==> src/rtl/vxc_result_writer_if.sv <==
// ---------------------------------------------------------------------------
// vxc_result_writer_if
//   Handshake bundle between the complex vector-times-constant add/sub core,
//   the result writer and the result memory.
//
//   Upstream chunk stream : in_valid, in_data, in_ready
//   Memory write port     : mem_we, mem_addr, mem_wdata, mem_ready
//
//   slave  : the writer (consumes the chunk stream, drives the memory port)
//   master : the environment (produces chunks, acknowledges memory writes)
//
//   DW : chunk width (EW*NU of the writer)
//   AW : result memory address width
// ---------------------------------------------------------------------------
interface vxc_result_writer_if #(
    parameter int DW = 512,
    parameter int AW = 16
);
    logic          in_valid;
    logic [DW-1:0] in_data;
    logic          in_ready;
    logic          mem_we;
    logic [AW-1:0] mem_addr;
    logic [DW-1:0] mem_wdata;
    logic          mem_ready;

    modport slave (
        input  in_valid,
        input  in_data,
        output in_ready,
        output mem_we,
        output mem_addr,
        output mem_wdata,
        input  mem_ready
    );

    modport master (
        output in_valid,
        output in_data,
        input  in_ready,
        input  mem_we,
        input  mem_addr,
        input  mem_wdata,
        output mem_ready
    );
endinterface

==> src/rtl/vxc_result_writer.sv <==
// ---------------------------------------------------------------------------
// vxc_result_writer
//   Downstream stage of the complex vector-times-constant add/sub unit.
//   Accepts chunks of NU complex elements over a valid/ready handshake,
//   buffers them in a FIFO_DEPTH-entry FIFO and writes each chunk to the
//   result memory at base_addr, base_addr+ADDR_STRIDE, ... (mod 2^ADDR_W).
//   finish rises once total/NU chunks have been committed.
//
// Ports
//   clk         : rising-edge clock
//   reset       : asynchronous, active-high reset
//   start       : one-cycle job start, honoured only in IDLE or DONE
//   base_addr   : first write address, latched on start
//   total       : element count of the job, latched on start (floor /NU)
//   bus         : chunk stream (in_*) and memory write port (mem_*)
//   busy        : job in progress (RUN or DRAIN)
//   finish      : job complete, held until next start or reset
//   chunk_count : chunks committed to memory in the current job
//   overflow    : sticky, data offered while no job was active
//
// Parameters
//   EW, NU, ADDR_W, ADDR_STRIDE, FIFO_DEPTH (power of two, >= 2)
// ---------------------------------------------------------------------------
module vxc_result_writer #(
    parameter int EW          = 64,
    parameter int NU          = 8,
    parameter int ADDR_W      = 16,
    parameter int ADDR_STRIDE = 1,
    parameter int FIFO_DEPTH  = 4
) (
    input  logic              clk,
    input  logic              reset,
    input  logic              start,
    input  logic [ADDR_W-1:0] base_addr,
    input  logic [31:0]       total,
    vxc_result_writer_if.slave bus,
    output logic              busy,
    output logic              finish,
    output logic [31:0]       chunk_count,
    output logic              overflow
);
    localparam int DW    = EW * NU;
    localparam int PTR_W = $clog2(FIFO_DEPTH);
    localparam int CNT_W = PTR_W + 1;

    typedef enum logic [1:0] {
        IDLE,
        RUN,
        DRAIN,
        DONE
    } state_t;

    state_t            state;
    logic [DW-1:0]     fifo_mem [FIFO_DEPTH];
    logic [PTR_W-1:0]  wr_ptr;
    logic [PTR_W-1:0]  rd_ptr;
    logic [CNT_W-1:0]  fifo_cnt;
    logic [31:0]       n_chunks;
    logic [31:0]       accepted;
    logic [ADDR_W-1:0] addr_q;

    logic        fifo_full;
    logic        fifo_empty;
    logic        running;
    logic        in_rdy;
    logic        we;
    logic        push;
    logic        pop;
    logic        last_commit;
    logic [31:0] start_chunks;

    always_comb begin
        fifo_full    = (fifo_cnt == CNT_W'(FIFO_DEPTH));
        fifo_empty   = (fifo_cnt == '0);
        running      = (state == RUN) || (state == DRAIN);
        in_rdy       = (state == RUN) && !fifo_full && (accepted < n_chunks);
        we           = !fifo_empty && running;
        push         = bus.in_valid && in_rdy;
        pop          = we && bus.mem_ready;
        // The commit that completes the job moves straight to DONE so that
        // finish is visible the cycle after the last write.
        last_commit  = pop && ((chunk_count + 32'd1) == n_chunks);
        start_chunks = total / 32'(NU);
    end

    assign bus.in_ready  = in_rdy;
    assign bus.mem_we    = we;
    assign bus.mem_addr  = addr_q;
    assign bus.mem_wdata = fifo_mem[rd_ptr];
    assign busy          = running;

    // Chunk storage carries no reset; only the pointers and count do.
    always_ff @(posedge clk) begin
        if (push) begin
            fifo_mem[wr_ptr] <= bus.in_data;
        end
    end

    always_ff @(posedge clk or posedge reset) begin
        if (reset) begin
            state       <= IDLE;
            wr_ptr      <= '0;
            rd_ptr      <= '0;
            fifo_cnt    <= '0;
            n_chunks    <= '0;
            accepted    <= '0;
            addr_q      <= '0;
            chunk_count <= '0;
            finish      <= 1'b0;
            overflow    <= 1'b0;
        end else begin
            case (state)
                IDLE, DONE: begin
                    if (start) begin
                        n_chunks    <= start_chunks;
                        accepted    <= '0;
                        chunk_count <= '0;
                        addr_q      <= base_addr;
                        overflow    <= 1'b0;
                        wr_ptr      <= '0;
                        rd_ptr      <= '0;
                        fifo_cnt    <= '0;
                        if (start_chunks == '0) begin
                            state  <= DONE;
                            finish <= 1'b1;
                        end else begin
                            state  <= RUN;
                            finish <= 1'b0;
                        end
                    end else if (bus.in_valid) begin
                        overflow <= 1'b1;
                    end
                end
                RUN, DRAIN: begin
                    if (push) begin
                        wr_ptr   <= wr_ptr + PTR_W'(1);
                        accepted <= accepted + 32'd1;
                    end
                    if (pop) begin
                        rd_ptr      <= rd_ptr + PTR_W'(1);
                        addr_q      <= addr_q + ADDR_W'(ADDR_STRIDE);
                        chunk_count <= chunk_count + 32'd1;
                    end
                    case ({push, pop})
                        2'b10:   fifo_cnt <= fifo_cnt + CNT_W'(1);
                        2'b01:   fifo_cnt <= fifo_cnt - CNT_W'(1);
                        default: fifo_cnt <= fifo_cnt;
                    endcase
                    if (last_commit) begin
                        state  <= DONE;
                        finish <= 1'b1;
                    end else if ((state == RUN) && (accepted == n_chunks)) begin
                        state <= DRAIN;
                    end
                end
                default: state <= IDLE;
            endcase
        end
    end
endmodule

==> src/flat_wrapper.sv <==
// flat-port wrapper written by rule: the top's interface ports become plain ports
module vxc_result_writer_flat 
#(
    parameter int EW          = 64,
    parameter int NU          = 8,
    parameter int ADDR_W      = 16,
    parameter int ADDR_STRIDE = 1,
    parameter int FIFO_DEPTH  = 4
)
  (clk, reset, start, base_addr, total, busy, finish, chunk_count, overflow, bus_in_valid, bus_in_data, bus_in_ready, bus_mem_we, bus_mem_addr, bus_mem_wdata, bus_mem_ready);
  vxc_result_writer_if #(.DW((EW * NU)), .AW((16))) bus_i ();
  input  logic clk;
  input  logic reset;
  input  logic start;
  input  logic [ADDR_W-1:0] base_addr;
  input  logic [31:0] total;
  output logic busy;
  output logic finish;
  output logic [31:0] chunk_count;
  output logic overflow;
  input wire logic [$bits(bus_i.in_valid)-1:0] bus_in_valid;
  input wire logic [$bits(bus_i.in_data)-1:0] bus_in_data;
  output wire logic [$bits(bus_i.in_ready)-1:0] bus_in_ready;
  output wire logic [$bits(bus_i.mem_we)-1:0] bus_mem_we;
  output wire logic [$bits(bus_i.mem_addr)-1:0] bus_mem_addr;
  output wire logic [$bits(bus_i.mem_wdata)-1:0] bus_mem_wdata;
  input wire logic [$bits(bus_i.mem_ready)-1:0] bus_mem_ready;
  assign bus_i.in_valid = bus_in_valid;
  assign bus_i.in_data = bus_in_data;
  assign bus_in_ready = bus_i.in_ready;
  assign bus_mem_we = bus_i.mem_we;
  assign bus_mem_addr = bus_i.mem_addr;
  assign bus_mem_wdata = bus_i.mem_wdata;
  assign bus_i.mem_ready = bus_mem_ready;
  vxc_result_writer #(.EW(EW), .NU(NU), .ADDR_W(ADDR_W), .ADDR_STRIDE(ADDR_STRIDE), .FIFO_DEPTH(FIFO_DEPTH)) u_core (.clk(clk), .reset(reset), .start(start), .base_addr(base_addr), .total(total), .bus(bus_i), .busy(busy), .finish(finish), .chunk_count(chunk_count), .overflow(overflow));
endmodule
==> config.mk <==
export PLATFORM = ihp-sg13g2
export DESIGN_NAME = vxc_result_writer_flat
export DESIGN_NICKNAME = d
export VERILOG_FILES = /design/src/rtl/vxc_result_writer_if.sv /design/src/rtl/vxc_result_writer.sv /design/src/flat_wrapper.sv
export SDC_FILE = /design/constraint.sdc
export NUM_CORES = 2
export LEC_CHECK = 0
export BUFFER_PORTS_ARGS = -buffer_cell sg13g2_buf_2
export CELL_PAD_IN_SITES_DETAIL_PLACEMENT = 1
export CELL_PAD_IN_SITES_GLOBAL_PLACEMENT = 1
export CORE_MARGIN = 20
export CORE_UTILIZATION = 45
export CTS_CLUSTER_DIAMETER = 100
export DETAILED_ROUTE_END_ITERATION = 16
export PLACE_DENSITY_LB_ADDON = 0.1
export SYNTH_ARGS = -nofsm -noshare
export SYNTH_HDL_FRONTEND = slang
export SYNTH_SLANG_ARGS = --single-unit
==> constraint.sdc <==
create_clock -name clk -period 2.4 [get_ports clk]
set_clock_uncertainty 0.05 [all_clocks]
set_input_delay 0.12 -clock clk [delete_from_list [all_inputs] [get_ports clk]]
set_output_delay 0.12 -clock clk [all_outputs]
set_load 0.005 [all_outputs]
==> impl_metrics.toml <==
[status]
status = "complete, but fails checks"
violations = "fanout limit"

[grt]
grt_max_degree = 17
grtUsageTotal = 0.1102
grt-ovfl-total = 0
grt_pass1_wl_mm = 589.7
grt_pass1_vias = 69270
grt_antenna_before_repair = 40

[floorplan]
die_x_um = 680.2
coreArea_um2 = 406300
ioPinCount = 1130
fp-row-count = 168
die_h_um = 680.2
taps = 0
start_util = 0.4539
dieArea_um2 = 462600

[yosys]
synthCells = 6534
ys_warn_count = 1
ys_ff_latch = 2168
yosysTopAreaCell = "dfrbpq_1"
yosysUniqueCellTypes = 39
syn_area_um2 = 184400
seq_area_frac_synth = 0.5759
yosys-top-cells-area = "dfrbpq_1, mux2_1, mux4_1"
yosysTopAreaCellShare = 0.5759
syn_avg_cell_area_um2 = 28.22

[timing]
slew_headroom = 0.8108
max_freq_ghz = 0.4464
worst_pin_slew_ns = 0.4745
rsz0062_at_grt = "no"
maxSlewViolCount = 0
fin_tns_setup_ns = 0
hold_viol_final = 0
timing.final.crit_share = 0.9334
fin_crit_ns = 2.240
drv_fanout = 1
final-setup-viol-count = 0

[layout]
multi_input_area_um2 = 64010
design_area_um2 = 232900
seq_area_um2 = 106200
fillers = 22510
layout-drive-gt1-share = 0.1854
final_cells = 10470
area_delta_synth_final_pct = 26.30
nNetsFinal = 10980

[clock_tree]
cts_sinks = 2168
clk_pin_slew_worst_paths_ns = 0.02
cts_buffer_depth = 4
clk_latency_ns = 0.45
cts_tree = "built"
root_buffer = "buf_16"
cts_buffers = 353
htree_levels = 6

[detailed_routing]
metal4_length_mm = 5.287
metal3_length_mm = 181.1
wl_metal2_mm = 222.5
avgRoutedWirePerCell_um = 39.09
via_count = 60670
first_iter_violations = 2514
routed_wl_mm = 409.3
ant_nets = 0
drc = 0
drt-pass1-iter-count = 5
vias_per_cell = 5.794

[setup_path]
crit_type = "flop to flop"
start_kind = "flop"
arrival_ns = 2.52
end_kind = "flop"
cp.required_ns = 2.68
crit_fanout = 8

[power]
powerDensity_nw_per_um2 = 372.3
leakage_nw = 11870
ir_drop_mv = 10.95

[place]
gp_congestion = 0.5651
dp_hpwl_mm = 319.3
io_buffers = 1126
dp.cells = 9407
placed_area_um2 = 203900

[min_path]
hold_path_class = "input pin to flop"

[run]
maxCapViolations = 0
==> flip-flops by register name, summed over array words and instances (netlist names) <==
name,cells
u_core.fifo_cnt,3
u_core.state,2
u_core.fifo_mem,2048
u_core.finish,1
u_core.n_chunks,29
u_core.rd_ptr,2
u_core.wr_ptr,2
u_core.accepted,32
u_core.bus.mem_addr,16
u_core.overflow,1
u_core.chunk_count,32
==> stage by stage <==
step / hold WS, ns / power, mW / worst slack, ns / utilization
after floorplan: 0.1656 / 49.92 / 0.4557 / -
after global placement: 0.2147 / 50.18 / 0.03059 / 0.5018
after detailed placement: 0.2157 / 50.20 / 0.01924 / 0.5018
after CTS: 0.0001602 / 86.90 / 0.03318 / 0.5728
after global routing: 0.002928 / 88.45 / 0.0002447 / 0.5732
final: 0.1835 / 86.72 / 0.1599 / 0.5732
==> what timing repair did <==
action	CTS	global route
gates resized for setup	1	11
pin swaps	0	7
hold endpoints to repair	2125	5
setup buffers	0	6
hold buffers	649	2
setup endpoints to repair	32	639
==> worst max-delay path, cell delays in order, from the launching register on <==
cell	delay (ns)
dfrbpq_1	0.29
nor2b_1	0.19
a21oi_1	0.06
o21ai_1	0.10
a21oi_1	0.08
a221oi_1	0.15
or3_1	0.19
nand2_2	0.10
or3_1	0.21
buf_8	0.15
buf_16	0.10
buf_8	0.09
buf_2	0.16
mux2_1	0.17
==> synthesized netlist by cell type (all sizes together) <==
cell,n
a21o,27
a21oi,48
a221oi,6
a22oi,15
and2,31
and3,13
and4,11
buf,1050
dfrbpq,2168
inv,47
mux2,2083
mux4,512
nand2,62
nand2b,40
nand3,54
nand3b,12
nand4,31
nor2,60
nor2b,25
nor3,30
nor4,23
o21ai,115
or2,8
or3,9
or4,3
tiehi,1
xnor2,30
xor2,20
==> metal layers <==
| metal | part of all wire | track usage | vias up |
|---|---|---|---|
| Metal1 | - | - | 31440 |
| Metal3 | 0.44 | 0.1790 | 605 |
| Metal4 | 0.013 | 0.001338 | 60 |
| Metal2 | 0.54 | 0.2684 | 28560 |
| Metal5 | 0.0010 | 0 | - |
==> cell families after synthesis <==
family,count (synthesis),share of synthesized area
flip-flops,2168,0.5759
AND/OR/NAND/NOR,412,0.02109
buffers and inverters,1097,0.07700
XOR/XNOR,50,0.003936
other,1,0.00003936
AO/OA/AOI/OAI,211,0.01126
multiplexers,2595,0.3107
==> area by class of cell <==
class	instances	area share
inverters	47	0.001106
tie cells	2048	0.06382
clock buffers	402	0.07829
diodes	3	0.00007011
clock inverters	2	0.00004674
repair buffers	2533	0.1258
multi-input cells	3268	0.2748
flip-flops and latches	2168	0.4560
==> worst paths after layout <==
check | endpoint | slack, ns | start | depth (start not counted)
setup / recovery | u_core.fifo_mem[0][287]$_DFFE_PP_ | 0.16 | u_core.n_chunks[1]$_DFFE_PP0P_ | 13
hold / removal | u_core.n_chunks[15]$_DFFE_PP0P_ | 0.18 | total[18] | 3
setup reg to reg | u_core.fifo_mem[0][287]$_DFFE_PP_ | 0.16 | u_core.n_chunks[1]$_DFFE_PP0P_ | 13
hold reg to reg | u_core.accepted[29]$_DFFE_PP0P_ | 0.22 | u_core.accepted[29]$_DFFE_PP0P_ | 1
max in group asynchronous | u_core.chunk_count[26]$_DFFE_PP0P_ | 1.39 | reset | 5
min in group asynchronous | u_core.chunk_count[11]$_DFFE_PP0P_ | 0.45 | reset | 4
==> placed cells by master (no fill, tap or decap), types with 15 or more instances in the layout <==
cell type      instances
a21o_1                27
a21oi_1               47
a22oi_1               15
and2_1                30
buf_1                359
buf_16               407
buf_2               1326
buf_4                 79
buf_8                113
dfrbpq_1            2167
dlygate4sd3_1        651
inv_1                 48
mux2_1              2083
mux4_1               512
nand2_1               61
nand2b_1              37
nand3_1               54
nand4_1               31
nor2_1                58
nor2b_1               24
nor3_1                30
nor4_1                18
o21ai_1              115
tiehi               2048
xnor2_1               30
xor2_1                20
==> power breakdown <==
part | switching (mW) | internal, mW
sequential | 0 | 48.9
clock | 11.7 | 24.3
combinational | 0.931 | 0.804
total | 12.7 | 74.0
(Power assumes the default switching activity.)
